This design was run with modified .lib files in place of the original ASAP7 PDK's. Gate delays, capacitances and power were changed (see the excerpt below), so these are not the results of the original ASAP7. The PDK's .lef, .gds and wire RC files are unchanged.

===== src/rtl/rim_bin_loader.sv =====
// rim_bin_loader: BIN-format paper-tape loader. Decodes UART tape frames into
// 12-bit RAM writes, holds the last word back as the checksum candidate.
`default_nettype none

module rim_bin_loader (
    input  logic        CLK,
    input  logic        RESET,
    input  logic        EN,
    input  logic [7:0]  RXDATA,
    input  logic        RXVALID,
    output logic [11:0] ADDR,
    output logic [11:0] DATA,
    output logic        WE,
    output logic        BUSY,
    output logic        DONE,
    output logic        ERR
);

    typedef enum logic [2:0] {
        S_IDLE   = 3'd0,
        S_LEADER = 3'd1,
        S_HI     = 3'd2,
        S_LO     = 3'd3,
        S_END    = 3'd4
    } state_t;

    state_t      state_q, state_d;
    logic        comment_q, comment_d;
    logic [11:0] sum_q, sum_d;
    logic [11:0] presum_q, presum_d;
    logic [5:0]  hi_q, hi_d;
    logic        hi_org_q, hi_org_d;
    logic        pend_q, pend_d;
    logic [11:0] pend_word_q, pend_word_d;
    logic [11:0] pend_sum_q, pend_sum_d;
    logic [11:0] addr_q, addr_d;
    logic [11:0] naddr_q, naddr_d;
    logic [11:0] data_q, data_d;
    logic        we_q, we_d;
    logic        busy_q, busy_d;
    logic        done_q, done_d;
    logic        err_q, err_d;

    logic        w_leader, w_rubout, w_word_frame;
    logic [11:0] w_word;

    assign w_leader     = (RXDATA == 8'o200);
    assign w_rubout     = (RXDATA == 8'o377);
    assign w_word_frame = (RXDATA[7] == 1'b0);
    assign w_word       = {hi_q, RXDATA[5:0]};

    always_comb begin
        state_d     = state_q;
        comment_d   = comment_q;
        sum_d       = sum_q;
        presum_d    = presum_q;
        hi_d        = hi_q;
        hi_org_d    = hi_org_q;
        pend_d      = pend_q;
        pend_word_d = pend_word_q;
        pend_sum_d  = pend_sum_q;
        addr_d      = addr_q;
        naddr_d     = naddr_q;
        data_d      = data_q;
        we_d        = 1'b0;
        busy_d      = busy_q;
        done_d      = done_q;
        err_d       = err_q;

        // Address advances (or takes a deferred origin) in the write cycle itself.
        if (we_q) begin
            addr_d = naddr_q;
        end

        if (!EN) begin
            state_d   = S_IDLE;
            comment_d = 1'b0;
            sum_d     = '0;
            pend_d    = 1'b0;
            busy_d    = 1'b0;
            done_d    = 1'b0;
            err_d     = 1'b0;
        end else if (RXVALID) begin
            case (state_q)
                S_IDLE: begin
                    if (w_leader) begin
                        state_d   = S_LEADER;
                        busy_d    = 1'b1;
                        comment_d = 1'b0;
                        sum_d     = '0;
                        pend_d    = 1'b0;
                    end
                end
                S_LEADER, S_HI, S_LO: begin
                    if (w_rubout) begin
                        comment_d = ~comment_q;
                    end else if (comment_q) begin
                        comment_d = comment_q;
                    end else if (w_word_frame) begin
                        sum_d = sum_q + {4'b0000, RXDATA};
                        if (state_q == S_LO) begin
                            state_d = S_HI;
                            if (pend_q) begin
                                we_d    = 1'b1;
                                data_d  = pend_word_q;
                                naddr_d = hi_org_q ? w_word : addr_q + 12'd1;
                            end else if (hi_org_q) begin
                                addr_d = w_word;
                            end
                            pend_d      = ~hi_org_q;
                            pend_word_d = w_word;
                            pend_sum_d  = presum_q;
                        end else begin
                            state_d  = S_LO;
                            hi_d     = RXDATA[5:0];
                            hi_org_d = RXDATA[6];
                            presum_d = sum_q;
                        end
                    end else if (w_leader && state_q != S_LEADER) begin
                        // Trailer: the held-back word is the checksum; a half word is always an error.
                        state_d = S_END;
                        busy_d  = 1'b0;
                        done_d  = 1'b1;
                        err_d   = (state_q == S_LO) || !pend_q || (pend_word_q != pend_sum_q);
                    end
                end
                S_END: begin
                    state_d = S_END;
                end
                default: begin
                    state_d = S_IDLE;
                end
            endcase
        end
    end

    always_ff @(posedge CLK or negedge RESET) begin
        if (!RESET) begin
            state_q     <= S_IDLE;
            comment_q   <= 1'b0;
            sum_q       <= '0;
            presum_q    <= '0;
            hi_q        <= '0;
            hi_org_q    <= 1'b0;
            pend_q      <= 1'b0;
            pend_word_q <= '0;
            pend_sum_q  <= '0;
            addr_q      <= '0;
            naddr_q     <= '0;
            data_q      <= '0;
            we_q        <= 1'b0;
            busy_q      <= 1'b0;
            done_q      <= 1'b0;
            err_q       <= 1'b0;
        end else begin
            state_q     <= state_d;
            comment_q   <= comment_d;
            sum_q       <= sum_d;
            presum_q    <= presum_d;
            hi_q        <= hi_d;
            hi_org_q    <= hi_org_d;
            pend_q      <= pend_d;
            pend_word_q <= pend_word_d;
            pend_sum_q  <= pend_sum_d;
            addr_q      <= addr_d;
            naddr_q     <= naddr_d;
            data_q      <= data_d;
            we_q        <= we_d;
            busy_q      <= busy_d;
            done_q      <= done_d;
            err_q       <= err_d;
        end
    end

    assign ADDR = addr_q;
    assign DATA = data_q;
    assign WE   = we_q;
    assign BUSY = busy_q;
    assign DONE = done_q;
    assign ERR  = err_q;

endmodule

`default_nettype wire


===== config.mk =====
export PLATFORM = asap7
export DESIGN_NAME = rim_bin_loader
export DESIGN_NICKNAME = d
export VERILOG_FILES = /design/src/rtl/rim_bin_loader.sv
export SDC_FILE = /design/constraint.sdc
export NUM_CORES = 1
export LEC_CHECK = 0
export BUFFER_PORTS_ARGS = -buffer_cell BUFx4_ASAP7_75t_R
export CAP_MARGIN = 20
export CORE_UTILIZATION = 40
export CORNER = TC
export CTS_CLUSTER_DIAMETER = 30
export DETAILED_ROUTE_END_ITERATION = 8
export HOLD_SLACK_MARGIN = 6.0
export SLEW_MARGIN = 25
export SYNTH_ARGS = -nofsm -noshare
export SYNTH_HDL_FRONTEND = slang
export SYNTH_SLANG_ARGS = --single-unit
export TC_NLDM_LIB_FILES = /design/modified/asap7sc7p5t_AO_RVT_TT_nldm_211120.lib /design/modified/asap7sc7p5t_INVBUF_RVT_TT_nldm_220122.lib /design/modified/asap7sc7p5t_OA_RVT_TT_nldm_211120.lib /design/modified/asap7sc7p5t_SIMPLE_RVT_TT_nldm_211120.lib /design/modified/asap7sc7p5t_SEQ_RVT_TT_nldm_220123.lib
export TNS_END_PERCENT = 30

===== constraint.sdc =====
# times in ps, capacitances in fF
create_clock -name CLK -period 1370 [get_ports CLK]
set_clock_uncertainty 5 [all_clocks]
set_input_delay 137 -clock CLK [delete_from_list [all_inputs] [get_ports CLK]]
set_output_delay 137 -clock CLK [all_outputs]
set_load 2 [all_outputs]

===== asap7_excerpts/config.mk =====
# Excerpt of asap7/config.mk
# A value set with ?= is a default, which the design's own settings replace.
export DONT_USE_CELLS          = *x1p*_ASAP7* *xp*_ASAP7*
export DONT_USE_CELLS          += SDF* ICG*
export IO_PLACER_H             ?= M4
export IO_PLACER_V             ?= M5
export MIN_ROUTING_LAYER       ?= M2
export MIN_CLK_ROUTING_LAYER   ?= M4
export MAX_ROUTING_LAYER       ?= M7

===== asap7_excerpts/tech.lef =====
# Excerpt of asap7/lef/asap7_tech_1x_201209.lef
LAYER M2
  TYPE ROUTING ;
  DIRECTION HORIZONTAL ;
  WIDTH 0.018 ;
  PITCH 0.045 0.036 ;
END M2
LAYER M3
  TYPE ROUTING ;
  DIRECTION VERTICAL ;
  PITCH 0.036 ;
  WIDTH 0.018 ;
END M3
LAYER M4
  TYPE ROUTING ;
  DIRECTION HORIZONTAL ;
  PITCH 0.048 ;
  WIDTH 0.024 ;
END M4
LAYER M5
  TYPE ROUTING ;
  DIRECTION VERTICAL ;
  PITCH 0.048 ;
  WIDTH 0.024 ;
END M5
LAYER M6
  TYPE ROUTING ;
  DIRECTION HORIZONTAL ;
  PITCH 0.064 ;
  WIDTH 0.032 ;
END M6
LAYER M7
  TYPE ROUTING ;
  DIRECTION VERTICAL ;
  PITCH 0.064 ;
  WIDTH 0.032 ;
  TYPE ROUTING ;
  DIRECTION VERTICAL ;
END M7
# Excerpt of asap7/lef/asap7sc7p5t_28_R_1x_220121a.lef
SITE asap7sc7p5t
  CLASS CORE ;
  SIZE 0.054 BY 0.270 ;
END asap7sc7p5t

===== asap7_excerpts/setRC.tcl =====
# Excerpt of asap7/setRC.tcl
# kohm/um and fF/um, for estimates until the routed wires are extracted.
set_layer_rc -layer M2 -resistance 4.62311E-02 -capacitance 1.84542E-01
set_layer_rc -layer M3 -resistance 3.63251E-02 -capacitance 1.53955E-01
set_layer_rc -layer M4 -resistance 2.03083E-02 -capacitance 1.89434E-01
set_layer_rc -layer M5 -resistance 1.93005E-02 -capacitance 1.71593E-01
set_layer_rc -layer M6 -resistance 1.18619E-02 -capacitance 1.76146E-01
set_layer_rc -layer M7 -resistance 1.25311E-02 -capacitance 1.47030E-01
set_wire_rc -signal -resistance 3.23151E-02 -capacitance 1.73323E-01
set_wire_rc -clock -resistance 5.13971E-02 -capacitance 1.44549E-01

===== asap7_excerpts/modified/cells.lib =====
/* modified .lib: these are not the original PDK's values */
/* An excerpt, not the whole library; the values are the modified ones that the flow read. Cells:
   for some kinds of gate, the type with the most total area after synthesis of run 1. Some cells of
   the worst setup path after layout of run 1 are included. Delay tables are given for some arcs of
   that path, cut to the rows and columns near its slews and loads. Where several tables fit an
   arc's edges, the slowest sets its delay; tables that set no delay on this path are left out.
   Further tables are examples, with their first few index points only. Units and nominal
   conditions, the same in each file, are given once. Everything else is left out. */
/* /design/modified/asap7sc7p5t_AO_RVT_TT_nldm_211120.lib (modified) */
library (asap7sc7p5t_AO_RVT_TT_nldm_211120) {
  delay_model : table_lookup;
  capacitive_load_unit (1,ff);
  leakage_power_unit : "1pW";
  time_unit : "1ps";
  voltage_unit : "1V";
  input_threshold_pct_fall : 50;
  input_threshold_pct_rise : 50;
  nom_voltage : 0.7;
  output_threshold_pct_fall : 50;
  output_threshold_pct_rise : 50;
  slew_lower_threshold_pct_fall : 10;
  slew_lower_threshold_pct_rise : 10;
  slew_upper_threshold_pct_fall : 90;
  slew_upper_threshold_pct_rise : 90;
  lu_table_template (delay_template_7x7_x1) {
    variable_1 : input_net_transition;
    variable_2 : total_output_net_capacitance;
  }
  cell (AO21x1_ASAP7_75t_R) {
    area : 0.08748;
    leakage_power () {
      value : 83.7198;
    }
    pin (Y) {
      direction : output;
      function : "(A1 * A2) + (B)";
    }
    pin (A1) {
      direction : input;
      capacitance : 0.728393;
    }
    pin (A2) {
      direction : input;
      capacitance : 0.746726;
    }
    pin (B) {
      direction : input;
      capacitance : 0.747665;
    }
  }
  cell (AOI21x1_ASAP7_75t_R) {
    area : 0.11664;
    pin (Y) {
      direction : output;
      function : "(!A1 * !B) + (!A2 * !B)";
      timing () {
        related_pin : "B";
        timing_sense : negative_unate;
        timing_type : combinational;
        when : "(A1 * !A2)";
        cell_rise (delay_template_7x7_x1) {
          index_1 ("20, 40, 80");
          index_2 ("0.72, 1.44");
          values ( \
            "19.196, 23.1208", \
            "24.7293, 30.0471", \
            "32.1195, 39.195" \
          );
        }
      }
    }
    pin (A1) {
      direction : input;
      capacitance : 1.4574;
    }
    pin (A2) {
      direction : input;
      capacitance : 1.26191;
    }
    pin (B) {
      direction : input;
      capacitance : 1.48602;
    }
  }
}
/* /design/modified/asap7sc7p5t_INVBUF_RVT_TT_nldm_220122.lib (modified) */
library (asap7sc7p5t_INVBUF_RVT_TT_nldm_211120) {
  lu_table_template (delay_template_7x7_x1) {
    variable_1 : input_net_transition;
    variable_2 : total_output_net_capacitance;
  }
  cell (BUFx2_ASAP7_75t_R) {
    area : 0.0729;
    leakage_power () {
      value : 111.869;
    }
    pin (Y) {
      direction : output;
      function : "A";
    }
    pin (A) {
      direction : input;
      capacitance : 0.667849;
    }
  }
  cell (BUFx3_ASAP7_75t_R) {
    area : 0.08748;
    pin (Y) {
      direction : output;
      function : "A";
      timing () {
        related_pin : "A";
        timing_sense : positive_unate;
        timing_type : combinational;
        cell_fall (delay_template_7x7_x1) {
          index_1 ("10, 20");
          index_2 ("11.52, 23.04, 46.08");
          values ( \
            "38.4353, 54.1801, 85.2692", \
            "42.7504, 58.4806, 89.5371" \
          );
        }
      }
    }
    pin (A) {
      direction : input;
      capacitance : 0.786987;
    }
  }
  cell (INVx1_ASAP7_75t_R) {
    area : 0.04374;
    leakage_power () {
      value : 42.9734;
    }
    pin (Y) {
      direction : output;
      function : "!A";
    }
    pin (A) {
      direction : input;
      capacitance : 0.638526;
    }
  }
  cell (INVx2_ASAP7_75t_R) {
    area : 0.05832;
    pin (Y) {
      direction : output;
      function : "!A";
      timing () {
        related_pin : "A";
        timing_sense : negative_unate;
        timing_type : combinational;
        cell_fall (delay_template_7x7_x1) {
          index_1 ("20, 40");
          index_2 ("23.04, 46.08");
          values ( \
            "47.5265, 86.0201", \
            "54.9942, 93.3027" \
          );
        }
      }
    }
    pin (A) {
      direction : input;
      capacitance : 1.22859;
    }
  }
}
/* /design/modified/asap7sc7p5t_OA_RVT_TT_nldm_211120.lib (modified) */
library (asap7sc7p5t_OA_RVT_TT_nldm_211120) {
  lu_table_template (delay_template_7x7_x1) {
    variable_1 : input_net_transition;
    variable_2 : total_output_net_capacitance;
  }
  power_lut_template (power_template_7x7_x1) {
    variable_1 : input_transition_time;
    variable_2 : total_output_net_capacitance;
  }
  cell (OA211x2_ASAP7_75t_R) {
    area : 0.11664;
    pin (Y) {
      direction : output;
      function : "(A1 * B * C) + (A2 * B * C)";
      timing () {
        related_pin : "C";
        timing_sense : positive_unate;
        timing_type : combinational;
        when : "(A1 * A2 * B)";
        cell_fall (delay_template_7x7_x1) {
          index_1 ("80, 160, 320");
          index_2 ("1.44, 2.88, 5.76");
          values ( \
            "89.0869, 94.8336, 103.814", \
            "120.234, 126.622, 136.491", \
            "164.604, 172.206, 183.159" \
          );
        }
      }
    }
    pin (A1) {
      direction : input;
      capacitance : 0.605234;
    }
    pin (A2) {
      direction : input;
      capacitance : 0.640966;
    }
    pin (B) {
      direction : input;
      capacitance : 0.488327;
    }
    pin (C) {
      direction : input;
      capacitance : 0.501523;
    }
  }
  cell (OA21x2_ASAP7_75t_R) {
    area : 0.10206;
    leakage_power () {
      value : 177.822;
    }
    pin (Y) {
      direction : output;
      function : "(A1 * B) + (A2 * B)";
      internal_power () {
        related_pin : "B";
        when : "(!A1 * A2)";
        rise_power (power_template_7x7_x1) {
          index_1 ("5, 10");
          index_2 ("1.44, 2.88");
          values ( \
            "0.127008, 0.133145", \
            "0.1243, 0.130253" \
          );
        }
      }
    }
    pin (A1) {
      direction : input;
      capacitance : 0.687808;
    }
    pin (A2) {
      direction : input;
      capacitance : 0.725265;
    }
    pin (B) {
      direction : input;
      capacitance : 0.710091;
    }
  }
}
/* /design/modified/asap7sc7p5t_SIMPLE_RVT_TT_nldm_211120.lib (modified) */
library (asap7sc7p5t_SIMPLE_RVT_TT_nldm_211120) {
  lu_table_template (delay_template_7x7_x1) {
    variable_1 : input_net_transition;
    variable_2 : total_output_net_capacitance;
  }
  power_lut_template (power_template_7x7_x1) {
    variable_1 : input_transition_time;
    variable_2 : total_output_net_capacitance;
  }
  cell (AND2x2_ASAP7_75t_R) {
    area : 0.08748;
    leakage_power () {
      value : 128.816;
    }
    pin (Y) {
      direction : output;
      function : "(A * B)";
    }
    pin (A) {
      direction : input;
      capacitance : 0.589658;
    }
    pin (B) {
      direction : input;
      capacitance : 0.642113;
    }
  }
  cell (AND5x2_ASAP7_75t_R) {
    area : 0.2916;
    pin (Y) {
      direction : output;
      function : "(A * B * C * D * E)";
      timing () {
        related_pin : "E";
        timing_sense : positive_unate;
        timing_type : combinational;
        cell_fall (delay_template_7x7_x1) {
          index_1 ("40, 80, 160");
          index_2 ("5.76, 11.52, 23.04");
          values ( \
            "77.0212, 93.1231, 123.361", \
            "97.1775, 113.109, 143.292", \
            "126.753, 143.1, 173.424" \
          );
        }
      }
    }
    pin (A) {
      direction : input;
      capacitance : 1.21685;
    }
    pin (B) {
      direction : input;
      capacitance : 1.15774;
    }
    pin (C) {
      direction : input;
      capacitance : 1.19294;
    }
    pin (D) {
      direction : input;
      capacitance : 1.15609;
    }
    pin (E) {
      direction : input;
      capacitance : 1.14062;
    }
  }
  cell (MAJx2_ASAP7_75t_R) {
    area : 0.13122;
    leakage_power () {
      value : 139.615;
    }
    pin (Y) {
      direction : output;
      function : "(A * B) + (A * C) + (B * C)";
      timing () {
        related_pin : "A";
        timing_sense : positive_unate;
        timing_type : combinational;
        cell_rise (delay_template_7x7_x1) {
          index_1 ("5, 10, 20");
          index_2 ("1.44, 2.88, 5.76");
          values ( \
            "34.2362, 40.3113, 50.6264", \
            "36.5667, 42.6297, 52.9443", \
            "41.6771, 47.7164, 58.0297" \
          );
        }
      }
    }
    pin (A) {
      direction : input;
      capacitance : 0.723118;
    }
    pin (B) {
      direction : input;
      capacitance : 1.36453;
    }
    pin (C) {
      direction : input;
      capacitance : 1.1604;
    }
  }
  cell (NAND2x1_ASAP7_75t_R) {
    area : 0.08748;
    leakage_power () {
      value : 56.566;
    }
    pin (Y) {
      direction : output;
      function : "(!A) + (!B)";
      timing () {
        related_pin : "B";
        timing_sense : negative_unate;
        timing_type : combinational;
        cell_rise (delay_template_7x7_x1) {
          index_1 ("80, 160");
          index_2 ("1.44, 2.88, 5.76");
          values ( \
            "38.6776, 51.2644, 70.412", \
            "53.2872, 70.5882, 97.1704" \
          );
        }
      }
      internal_power () {
        related_pin : "B";
        rise_power (power_template_7x7_x1) {
          index_1 ("5, 10");
          index_2 ("0.72, 1.44, 2.88");
          values ( \
            "0.127971, 0.133061, 0.137184", \
            "0.122936, 0.126925, 0.131538" \
          );
        }
      }
    }
    pin (A) {
      direction : input;
      capacitance : 1.47537;
    }
    pin (B) {
      direction : input;
      capacitance : 1.47559;
    }
  }
  cell (NOR2x1_ASAP7_75t_R) {
    area : 0.08748;
    leakage_power () {
      value : 48.4171;
    }
    pin (Y) {
      direction : output;
      function : "(!A * !B)";
      timing () {
        related_pin : "A";
        timing_sense : negative_unate;
        timing_type : combinational;
        cell_rise (delay_template_7x7_x1) {
          index_1 ("5, 10, 20");
          index_2 ("0.72, 1.44");
          values ( \
            "12.8197, 16.695", \
            "14.8966, 18.8025", \
            "18.1941, 22.5404" \
          );
        }
      }
    }
    pin (A) {
      direction : input;
      capacitance : 1.52207;
    }
    pin (B) {
      direction : input;
      capacitance : 1.54611;
    }
  }
  cell (OR3x1_ASAP7_75t_R) {
    area : 0.08748;
    leakage_power () {
      value : 68.1627;
    }
    pin (Y) {
      direction : output;
      function : "(A) + (B) + (C)";
      timing () {
        related_pin : "A";
        timing_sense : positive_unate;
        timing_type : combinational;
        cell_rise (delay_template_7x7_x1) {
          index_1 ("5, 10");
          index_2 ("0.72, 1.44, 2.88");
          values ( \
            "13.8369, 17.0196, 23.0679", \
            "15.5796, 18.7563, 24.8142" \
          );
        }
      }
    }
    pin (A) {
      direction : input;
      capacitance : 0.715726;
    }
    pin (B) {
      direction : input;
      capacitance : 0.669205;
    }
    pin (C) {
      direction : input;
      capacitance : 0.669551;
    }
  }
  cell (TIEHIx1_ASAP7_75t_R) {
    area : 0.04374;
    leakage_power () {
      value : 0.727771;
    }
    pin (H) {
      direction : output;
      function : "1";
    }
  }
  cell (XNOR2x2_ASAP7_75t_R) {
    area : 0.16038;
    leakage_power () {
      value : 170.307;
    }
    pin (Y) {
      direction : output;
      function : "(A * B) + (!A * !B)";
      timing () {
        related_pin : "A";
        timing_sense : positive_unate;
        timing_type : combinational;
        when : "B";
        cell_rise (delay_template_7x7_x1) {
          index_1 ("5, 10");
          index_2 ("1.44, 2.88, 5.76");
          values ( \
            "33.2927, 38.9113, 48.5603", \
            "35.0481, 40.666, 50.3169" \
          );
        }
      }
    }
    pin (A) {
      direction : input;
      capacitance : 1.13801;
    }
    pin (B) {
      direction : input;
      capacitance : 1.10021;
    }
  }
}
/* /design/modified/asap7sc7p5t_SEQ_RVT_TT_nldm_220123.lib (modified) */
library (asap7sc7p5t_SEQ_RVT_TT_nldm_220123) {
  lu_table_template (delay_template_7x7) {
    variable_1 : input_net_transition;
    variable_2 : total_output_net_capacitance;
  }
  power_lut_template (passive_power_template_7x1) {
    variable_1 : input_transition_time;
  }
  cell (DFFASRHQNx1_ASAP7_75t_R) {
    area : 0.37908;
    leakage_power () {
      value : 294.326;
    }
    pin (QN) {
      direction : output;
      function : "IQN";
      timing () {
        related_pin : "CLK";
        timing_sense : non_unate;
        timing_type : rising_edge;
        cell_fall (delay_template_7x7) {
          index_1 ("20, 40");
          index_2 ("2.88, 5.76, 11.52");
          values ( \
            "122.197, 144.897, 181.437", \
            "131.776, 154.482, 191.048" \
          );
        }
      }
    }
    pin (CLK) {
      direction : input;
      capacitance : 0.481415;
      internal_power () {
        when : "(!D * !RESETN * !SETN * !QN)";
        rise_power (passive_power_template_7x1) {
          index_1 ("5, 10, 20");
          values ( \
            "0.176229, 0.174311, 0.17109" \
          );
        }
      }
    }
    pin (D) {
      direction : input;
      capacitance : 0.584146;
    }
    pin (RESETN) {
      direction : input;
      capacitance : 0.769382;
    }
    pin (SETN) {
      direction : input;
      capacitance : 1.12263;
    }
    ff (IQN,IQNN) {
      clear : "!SETN";
      clocked_on : "CLK";
      next_state : "!D";
      preset : "!RESETN";
    }
  }
}

(results with the modified .lib)
# Use of the excerpt's cells after synthesis of run 1

Instances and area:

| library cell     | count | total area (µm²) |
|---|---|---|
| DFFASRHQNx1      | 100   | 37.908 |
| NAND2x1          | 62    | 5.424 |
| OA21x2           | 37    | 3.776 |
| AO21x1           | 43    | 3.762 |
| INVx1            | 67    | 2.931 |
| AOI21x1          | 25    | 2.916 |
| AND2x2           | 32    | 2.799 |
| OA211x2          | 22    | 2.566 |
| XNOR2x2          | 13    | 2.085 |
| BUFx2            | 26    | 1.895 |
| OR3x1            | 18    | 1.575 |
| NOR2x1           | 11    | 0.962 |
| AND5x2           | 1     | 0.292 |
| MAJx2            | 1     | 0.131 |
| INVx2            | 2     | 0.117 |
| BUFx3            | 1     | 0.087 |
| TIEHIx1          | 1     | 0.044 |
| other types (24) | 97    | 11.635 |
| all cells        | 559   | 80.904 |

# Cell delays on the worst setup path of the routed design of run 1

With extracted wires. A load is pins plus wire; the timer also models wire resistance, so a delay can differ from the table's value at that load.

Path kind: flip-flop to flip-flop
Clock arrival at the launching flip-flop: 88.8 ps

Arcs:

| library cell | arc       | transitions  | input wire delay (ps) | input transition (ps) | output load (fF) | cell delay (ps) |
|---|---|---|---|---|---|---|
| DFFASRHQNx1  | CLK to QN | rise to fall | 0.0                   | 38.3                  | 8.52             | 170.9 |
| AND2x2       | A to Y    | fall to fall | 0.4                   | 130.6                 | 5.20             | 92.7 |
| AND5x2       | E to Y    | fall to fall | 0.6                   | 41.4                  | 0.81             | 63.9 |
| BUFx3        | A to Y    | fall to fall | 0.1                   | 15.9                  | 35.40            | 64.7 |
| NAND2x1      | B to Y    | fall to rise | 14.1                  | 124.0                 | 4.04             | 71.0 |
| BUFx3        | A to Y    | rise to rise | 0.3                   | 84.4                  | 5.73             | 49.5 |
| INVx2        | A to Y    | rise to fall | 0.2                   | 28.5                  | 32.54            | 56.3 |
| OA211x2      | C to Y    | fall to fall | 8.3                   | 133.8                 | 1.54             | 110.4 |
| AOI21x1      | B to Y    | fall to rise | 0.1                   | 26.6                  | 0.72             | 21.0 |

Data arrival time: 813.5 ps
Required time: 1,422.3 ps
Slack: 608.9 ps

(results with the modified .lib)
==> run metrics, run 1 <==
status complete, no violations; drc violations 0; Synth Warn # 1; relative slew slack 0.421; number of max-cap violations 0; Mapped Cells 559; vias per cell 6.90; WHS 32.7 ps; Hold WC Path Type in -> async; core area between 150 and 200 um2; RSZ-0062 raised after global routing false; sequential share of power 0.381; Via Count ~5500; Synth cell types 41; sw power 0.0993 mW; first-pass GRT wire length 2590 um; Pwr Total 0.206 mW; CTS max path bufs 2; worst reg2reg startpoint state_q[2]$_DFFE_PN0P_; final setup TNS 0 ps; First-pass DRT Iterations 4; Least-Margin Pin Slew 185 ps; post-route antenna net violation count 0; Worst EP arrival roughly 800 ps; number of buffers added for setup after CTS 0; path depth of the worst reg2reg path 8; M3 Wirelength approximately 800 um; gr ovfl total 0; Top Ports 40; Reg clk slew, reported paths 38 ps; clock share of power 0.225; kind of critical path reg -> reg; Row Count 52; Worst-Skew Late Latency about 89 ps; final hold vios 0; wl on M2 a little under 700 um; share of cells above drive strength 1 0.282; Slew Viols, Final 0; Crit Path Max Fanout 33; largest net degree at the start of global routing 58; DR iter-0 viols 112; achievable frequency 1310 MHz; final non-filler cell total 799; Post-CTS Hold Buffers 0; sequential area share after synthesis 0.469; CTS resizes 0; DP Cell Count about 780; root buffer cell BUFx4; most area-consuming cells after synthesis DFFASRHQNx1 47%, NAND2x1 6.7%, OA21x2 4.7%; TritonCTS clock tree built; area leader, netlist DFFASRHQNx1; peak supply drop 0.000499 V; required time worst endpoint 1422 ps; Final #Nets 702; WL final roughly 1600 um; final core utilization 0.470; PortBufs 39; vias in the first global route 4929; Initial Utilization 0.407; gpl congestion 0.564; crit end category flop; proportion of netlist area held by the largest area contributor 0.469; number of synthesized register bits 100; setup violators final 0; Leak 64.0 nW; P_int 0.106 mW; flop2flop setup slack 609 ps; estimated wirelength of the detail-placed design 1200 um; Die Span X 16.2 um; Mapped Area 80.9 um2; post-detailed-route wirelength per cell 2.06 um; Die Area 263 um2; Worst R2R End naddr_q[11]$_DFFE_PN0P_; Tcrit/Tclk final 0.556; M4 wire length 112 um; Gate power share 0.394; H-tree depth 3; gr usage total 0.0771; Tmin final 761 ps; TritonCTS buffer count 9; Syn Area/Cell between 0.1 and 0.15 um2; ANT cells 0; CTS Sinks 100; CP Launch Type flop; PwrDens ~2200 nW/um2; P&R area growth vs syn 15.5%; DIE HEIGHT about 16 um; Sw Ratio 0.483
==> metrics by stage <==
stage,worst slack [ps],area [um2]
finish,609,93.4
CTS,618,92.9
global route,591,93.4
detailed placement,625,90.9
global placement,504,90.5
floorplan,809,85.2
==> synth_stat cells <==
cell type,n
OR2x2,6
INVx1,67
OAI21x1,15
OR3x1,18
OAI22x1,1
AND4x1,5
AO31x2,2
OR4x1,10
MAJx2,1
AOI211x1,2
NOR2x1,11
XNOR2x2,13
AND3x1,17
OR5x1,2
AND5x1,2
INVx2,2
AO21x1,43
BUFx6f,2
TIEHIx1,1
AO32x1,5
AND3x4,1
AO22x1,5
AOI221x1,2
AND5x2,1
OR3x2,1
NAND3x1,2
OR5x2,1
AO21x2,3
OA21x2,37
OA211x2,22
NAND2x1,62
BUFx2,26
DFFASRHQNx1,100
NOR3x1,1
BUFx3,1
AOI21x1,25
NOR2x2,1
AO221x1,3
AND3x2,2
AND2x2,32
XOR2x2,6
==> final cells by class <==
class | instances | area, um2
Inverter | 69 | 3.05
Fill cell | 1021 | 105
Tie cell | 100 | 4.37
Timing Repair Buffer | 50 | 5.41
Multi-Input combinational cell | 360 | 37.6
Tap cell | 104 | 3.03
Clock buffer | 14 | 1.91
Clock inverter | 2 | 0.117
Sequential cell | 100 | 37.9
==> critical path, cell delays in order (launching register included) <==
cell	delay (ps)
DFFASRHQNx1	171
AND2x2	93
AND5x2	64
BUFx3	65
NAND2x1	71
BUFx3	50
INVx2	56
OA211x2	110
AOI21x1	21
==> worst max path at each step <==
stage	endpoint	cells after the start	startpoint	slack, ps
floorplan	sum_q[11]$_DFFE_PN0P_	9	RXDATA[6]	809
global placement	naddr_q[11]$_DFFE_PN0P_	7	state_q[2]$_DFFE_PN0P_	504
detailed placement	naddr_q[11]$_DFFE_PN0P_	8	state_q[2]$_DFFE_PN0P_	625
CTS	naddr_q[11]$_DFFE_PN0P_	8	state_q[2]$_DFFE_PN0P_	618
global route	naddr_q[11]$_DFFE_PN0P_	8	state_q[2]$_DFFE_PN0P_	591
finish	naddr_q[11]$_DFFE_PN0P_	8	state_q[2]$_DFFE_PN0P_	609
==> power groups by stage <==
stage                     clock, mW  combinational (mW)  sequential, mW
after floorplan                   0              0.0716          0.0761
after global placement            0              0.0799          0.0797
after detailed placement          0              0.0807          0.0800
after CTS                    0.0469              0.0809          0.0783
after global routing         0.0493              0.0854          0.0795
final                        0.0464              0.0811          0.0783
==> per-layer routing <==
metal / global-route usage / share of wire
M7: 0 / 0
M6: 0 / 0
M5: 0.0195 / 0.021
M4: 0.0133 / 0.068
M3: 0.154 / 0.49
M2: 0.190 / 0.42
==> flip-flops by register name, summed over array words and instances (netlist names) <==
| signal | flops |
|---|---|
| ADDR | 12 |
| DATA | 12 |
| naddr_q | 12 |
| pend_sum_q | 12 |
| pend_word_q | 12 |
| presum_q | 12 |
| sum_q | 12 |
| hi_q | 6 |
| state_q | 3 |
| BUSY | 1 |
| DONE | 1 |
| ERR | 1 |
| WE | 1 |
| comment_q | 1 |
| hi_org_q | 1 |
| pend_q | 1 |
==> logic make-up after synthesis <==
kind of cell               share of synthesized area
and+or+nand+nor                                0.202
DFF                                            0.469
other                                       0.000541
adders and majority gates                    0.00162
AOI/OAI and AO/OA                              0.224
buffers and inverters                         0.0658
xor gates and xnor gates                      0.0377
==> cells in the final DEF (no fill, tap or decap), types with 6 or more instances in the layout <==
master and instances:
BUFx4 48, OA211x2 22, NAND2x1 62, OAI21x1 15, XNOR2x2 13, INVx1 68, AOI21x1 25, OR4x1 10
TIEHIx1 100, BUFx3 7, AND2x2 32, DFFASRHQNx1 100, OR3x1 18, XOR2x2 6, OA21x2 37, OR2x2 6
AO21x1 43, NOR2x1 11, AND3x1 17
Power figures use the tool's default switching activity.
==> inputs of run 2 (changes only) <==
--- a/config.mk
+++ b/config.mk
@@ -5,6 +5,7 @@
 export SDC_FILE = /design/constraint.sdc
 export NUM_CORES = 1
 export LEC_CHECK = 0
+export ABC_AREA = 1
 export BUFFER_PORTS_ARGS = -buffer_cell BUFx4_ASAP7_75t_R
 export CAP_MARGIN = 20
 export CORE_UTILIZATION = 40
==> constraint.sdc (replaced) <==
# times in ps, capacitances in fF
create_clock -name CLK -period 690 [get_ports CLK]
set_clock_uncertainty 5 [all_clocks]
set_input_delay 69 -clock CLK [delete_from_list [all_inputs] [get_ports CLK]]
set_output_delay 69 -clock CLK [all_outputs]
set_load 2 [all_outputs]
(results with the modified .lib)
==> run metrics, run 2 <==
status complete, no violations; PortBufs 39 (unchanged); FILL cells 1073 (+5.1%); relative slew slack 0.379 (-0.0427); Slowest Stage Delay on Critical Path 160 ps (-11 ps); final core utilization 0.471 (+0.000481); CTS Sinks 100 (unchanged); Synth Warn # 1 (unchanged); Syn Area/Cell 0.141 um2 (-2.8%); vias per cell 6.59 (-4.4%); Setup WS pre-CTS 123 ps (-502 ps); Hold WC Path Type in -> reg; asr flop ratio synth 1.00 (unchanged); proportion of netlist area held by the largest area contributor 0.458 (-0.0103); final setup TNS 0 ps (unchanged); Leak 61.4 nW (-4.0%); sequential area share after synthesis 0.458 (-0.0103); required time worst endpoint 741 ps (-681 ps); PwrDens 5700 nW/um2 (+160%); WL final 1660 um (+0.73%); gpl congestion 0.554 (-1.8%); Crit Path Max Fanout 32 (-3.0%); delay-heaviest family, CP simple AND/OR/NAND/NOR gates; Sequential cell area 37.9 um2 (unchanged); Die Area 268 um2 (+2.0%); Slew Viols, Final 0 (unchanged); drc violations 0 (unchanged); share of cells above drive strength 1 0.222 (-0.0598); ANT cells 0 (unchanged); Worst Setup Slack, final 115 ps (-494 ps); Via Count 5493 (-0.31%); Least-Margin Pin Slew 199 ps (+13.7 ps); crit end category flop; achievable frequency 1740 MHz (+32%); Die Span X 16.4 um (+0.99%); DIE HEIGHT 16.4 um (+0.99%); Worst EP arrival 626 ps (-187 ps); Reg clk slew, reported paths 36 ps (-3 ps); first-pass GRT wire length 2630 um (+1.4%); Synth cell types 39 (-4.9%); Tmin final 575 ps (-186 ps); H-tree depth 3 (unchanged); final hold vios 0 (unchanged); Tcrit/Tclk final 0.833 (+0.278); Synth top cells by count 100 x DFFASRHQNx1, 78 x INVx1, 63 x AO21x1; most area-consuming cells after synthesis DFFASRHQNx1 46%, AO21x1 6.7%, NOR2x1 6.5%; post-route antenna net violation count 0 (unchanged); setup violators final 0 (unchanged); post-detailed-route wirelength per cell 1.99 um (-3.4%); root buffer cell BUFx4; DR iter-0 viols 67 (-40%); estimated wirelength of the detail-placed design 1260 um (+4.9%); Worst-Skew Late Latency 89 ps (about the same); CP max stage cell DFFASRHQNx1; Initial Utilization 0.412 (+0.00446); count leader, synth DFFASRHQNx1; largest net degree at the start of global routing 54 (-6.9%); CP Buf/Inv Count 2 (-1); area leader, netlist DFFASRHQNx1; Mapped Cells 588 (+5.2%); CP cell instances INVx2 > OR3x2 > OR3x2 > INVx2 > NOR2x1 > AOI21x1; TritonCTS buffer count 9 (unchanged); Mapped Area 82.7 um2 (+2.3%); Row Count 52 (unchanged); core area 201 um2 (+1.1%); Most used DFF post-synth DFFASRHQNx1; RSZ-0062 raised after global routing false; most frequent cells in the layout 100 x DFFASRHQNx1, 100 x TIEHIx1, 80 x INVx1; First-pass DRT Iterations 4 (unchanged); footprint of the multi-input gates 38.4 um2 (+2.0%); Final #Nets 737 (+5.0%); P&R area growth vs syn 14.3%; CP Launch Type flop; CTS max path bufs 2 (unchanged); peak supply drop 0.00134 V (+170%); kind of critical path reg -> reg; vias in the first global route 5151 (+4.5%); gr usage total 0.0777 (+0.000632); number of synthesized register bits 100 (unchanged); Top Ports 40 (unchanged); number of max-cap violations 0 (unchanged); TritonCTS clock tree built; gr ovfl total 0 (unchanged)
## run 2: timing repair
| item | CTS | global route |
|---|---|---|
| resized for setup | 0 | 0 |
| endpoints found under the hold margin | 67 | 4 |
| setup buffers | 0 | 0 |
| hold buffers | 5 | 2 |
| endpoints found under the setup margin | 0 | 0 |
## run 2: path summary, 6_finish.rpt
kind / depth (start not counted) / startpoint / to / slack [ps]
worst max-delay path: 6 / state_q[2]$_DFFE_PN0P_ / naddr_q[10]$_DFFE_PN0P_ / 115
worst min-delay path: 2 / RXDATA[4] / hi_q[4]$_DFFE_PN0P_ / 14
worst max register to register: 6 / state_q[2]$_DFFE_PN0P_ / naddr_q[10]$_DFFE_PN0P_ / 115
worst min register to register: 1 / presum_q[9]$_DFFE_PN0P_ / presum_q[9]$_DFFE_PN0P_ / 93
max in group asynchronous: 4 / RESET / pend_sum_q[4]$_DFFE_PN0P_ / 488
min in group asynchronous: 3 / RESET / ADDR[1]$_DFF_PN0_ / 17
## run 2: cells by family after synthesis
group | Yosys count | synth area share
flops | 100 | 0.458
other cells | 1 | 0.000529
compound gates | 160 | 0.205
buf+inv | 114 | 0.0772
xor+xnor | 22 | 0.0427
simple gates | 191 | 0.216
## run 2: layout make-up
type / instances / area share
multi-input combinational: 373 / 0.406
tap: 104 / 0.0321
timing repair buffer: 53 / 0.0567
tie: 100 / 0.0462
sequential: 100 / 0.401
clock buffer: 12 / 0.0143
inverter: 88 / 0.0427
clock inverter: 3 / 0.00139
## run 2: routing by layer
layer  track usage  part of all wire  vias to the layer above  wire length, um
M1               -                 -                     2082                -
M2           0.177              0.40                     3154              656
M3           0.164              0.52                      225              863
M4          0.0229             0.065                       30              108
M5          0.0149             0.017                        2               29
M6               0                 0                        0                0
M7               0                 0                        -                0
## run 2: metrics by stage
step	cells	total power, mW	cell area [um2]	hold WS [ps]
after detailed placement	809	0.464	92.2	87.9
after global routing	833	0.563	94.6	8.54
after global placement	809	0.460	92.2	86.9
after CTS	829	0.542	94.1	6.08
after floorplan	687	0.421	87.1	28.2
final	833	0.539	94.6	13.5
## run 2: power by group
part	switching, mW	total, mW	internal, mW
Combinational	0.147	0.253	0.107
Clock	0.0572	0.0790	0.0218
Sequential	0.0658	0.206	0.140
==> inputs of run 3 (changes only) <==
--- a/config.mk
+++ b/config.mk
@@ -5,7 +5,7 @@
 export SDC_FILE = /design/constraint.sdc
 export NUM_CORES = 1
 export LEC_CHECK = 0
-export ABC_AREA = 1
+export ABC_AREA = 0
 export BUFFER_PORTS_ARGS = -buffer_cell BUFx4_ASAP7_75t_R
 export CAP_MARGIN = 20
 export CORE_UTILIZATION = 40
==> constraint.sdc (replaced) <==
# times in ps, capacitances in fF
create_clock -name CLK -period 470 [get_ports CLK]
set_clock_uncertainty 5 [all_clocks]
set_input_delay 47 -clock CLK [delete_from_list [all_inputs] [get_ports CLK]]
set_output_delay 47 -clock CLK [all_outputs]
set_load 2 [all_outputs]
(results with the modified .lib)
==> run metrics, run 3 (synthesis gave the netlist of run 1 again) <==
Worst Setup Slack, final -5.95 ps (-121 ps); ANT cells 0 (unchanged); gr ovfl total 0 (unchanged); Tcrit/Tclk final 1.01 (+0.179); WL final 1750 um (+5.7%); status complete, but fails checks; crit end category flop; Initial Utilization 0.407 (-0.00446); Reg clk slew, reported paths 38 ps (+2 ps); Pwr Total 0.626 mW (+16%); WHS Path Cells 3 (+1); number of max-cap violations 0 (unchanged); CP max stage cell DFFASRHQNx1; vias in the first global route 5430 (+5.4%); DP Cell Count 829 (+2.5%); Post-Place Cell Area 95.8 um2 (+3.8%); root buffer cell BUFx4; Sequential cell area 37.9 um2 (unchanged); footprint of the multi-input gates 38.1 um2 (-0.76%); flop2flop setup slack -6 ps (-121 ps); CP cell instances BUFx3 > NAND2x1 > AND3x2 > BUFx3 > NOR2x2 > AND3x4 > AO21x1 > OA21x2; design area 99.2 um2 (+4.9%); Tmin final 476 ps (-99.0 ps); DIE HEIGHT 16.2 um (-0.98%); failing checks setup timing; Die Area 263 um2 (-1.9%); achievable frequency 2100 MHz (+21%); CP Buf/Inv Count 2 (unchanged); post-route antenna net violation count 0 (unchanged); CTS max path bufs 2 (unchanged); TritonCTS buffer count 9 (unchanged); P&R area growth vs syn 22.6%; vias per cell 6.77 (+2.6%); worst reg2reg startpoint state_q[0]$_DFFE_PN0P_; Worst R2R End sum_q[1]$_DFFE_PN0P_; Top Ports 40 (unchanged); Least-Margin Pin Slew 137 ps (-61.8 ps); PortBufs 39 (unchanged); First-pass DRT Iterations 4 (unchanged); Crit Path Max Fanout 8 (-75%); first-pass GRT wire length 2810 um (+6.7%); share of cells above drive strength 1 0.348 (+0.126); Slew Viols, Final 0 (unchanged); relative slew slack 0.572 (+0.193); path depth of the worst reg2reg path 8 (+2); peak supply drop 0.00158 V (+18%); Worst path most repeated cell BUFx3; estimated wirelength of the detail-placed design 1260 um (-0.39%); Leak 72.9 nW (+19%); delay-heaviest family, CP simple AND/OR/NAND/NOR gates; Worst-Skew Late Latency 89 ps (about the same); Via Count 5818 (+5.9%); largest net degree at the start of global routing 74 (+37%); FILL cells 1097 (+2.2%); final hold vios 0 (unchanged); TritonCTS clock tree built; core area 199 um2 (-1.1%); Hold WC Path Type in -> reg; Endpoint, Worst Hold ADDR[3]$_DFF_PN0_; setup violators final 7 (+7); RSZ-0062 raised after global routing true; gpl congestion 0.548 (-1.0%); PwrDens 6310 nW/um2 (+11%); post-detailed-route wirelength per cell 2.04 um (+2.4%); CTS Sinks 100 (unchanged); hold path start RXDATA[3]; required time worst endpoint 550 ps (-191 ps); Row Count 52 (unchanged); DR iter-0 viols 119 (+78%); gr usage total 0.0834 (+0.00568); Final #Nets 763 (+3.5%); kind of critical path reg -> reg; most frequent cells in the layout 100 x DFFASRHQNx1, 100 x TIEHIx1, 68 x INVx1; H-tree depth 3 (unchanged); WHS 13.4 ps (-0.161 ps); final setup TNS -27.9 ps (-27.9 ps); final non-filler cell total 860 (+3.2%); Worst EP arrival 556 ps (-70 ps); drc violations 0 (unchanged); CP Launch Type flop; Slowest Stage Delay on Critical Path 127 ps (-33 ps); Die Span X 16.2 um (-0.98%)
[run 3: final cells by class]
type,count,area share
Multi-Input combinational cell,360,0.384
Sequential cell,100,0.382
Timing Repair Buffer,111,0.111
Tie cell,100,0.0441
Inverter,69,0.0309
Tap cell,104,0.0306
Clock buffer,13,0.0157
Clock inverter,3,0.00206
[run 3: metrics by stage]
step / util / setup slack, ps
after detailed placement: 0.482 / -6.12
final: 0.499 / -5.95
after global placement: 0.482 / 0.231
after global routing: 0.499 / -16.9
after CTS: 0.499 / -9.06
after floorplan: - / -29.2
[run 3: metal layers]
metal  vias to the layer above  wire length (um)  GRT usage
M6                           0                 0          0
M3                         280               899      0.174
M5                           0                38     0.0202
M4                          37               127     0.0143
M2                        3329               687      0.197
M1                        2172                 -          -
M7                           -                 0          0
[run 3: worst register-to-register path, stage by stage (launching register included)]
cell	delay, ps
DFFASRHQNx1	127
BUFx3	45
NAND2x1	31
AND3x2	58
BUFx3	32
NOR2x2	28
AND3x4	73
AO21x1	38
OA21x2	35
[run 3: worst max path at each step]
stage | start | end | cells after the start
floorplan | state_q[0]$_DFFE_PN0P_ | sum_q[11]$_DFFE_PN0P_ | 7
global placement | state_q[0]$_DFFE_PN0P_ | sum_q[4]$_DFFE_PN0P_ | 7
detailed placement | state_q[0]$_DFFE_PN0P_ | sum_q[4]$_DFFE_PN0P_ | 7
CTS | state_q[0]$_DFFE_PN0P_ | sum_q[2]$_DFFE_PN0P_ | 7
global route | state_q[0]$_DFFE_PN0P_ | sum_q[2]$_DFFE_PN0P_ | 7
finish | state_q[0]$_DFFE_PN0P_ | sum_q[1]$_DFFE_PN0P_ | 8
[run 3: report_power, final]
group	internal, mW	switching (mW)
clock network	0.0381	0.0888
logic	0.112	0.169
registers	0.172	0.0463
[run 3: timing repair]
item	in CTS	in global routing
pin swaps	7	9
hold buffers	9	0
setup endpoints to repair	18	40
cloned	1	0
hold endpoints to repair	81	0
setup buffers	5	0
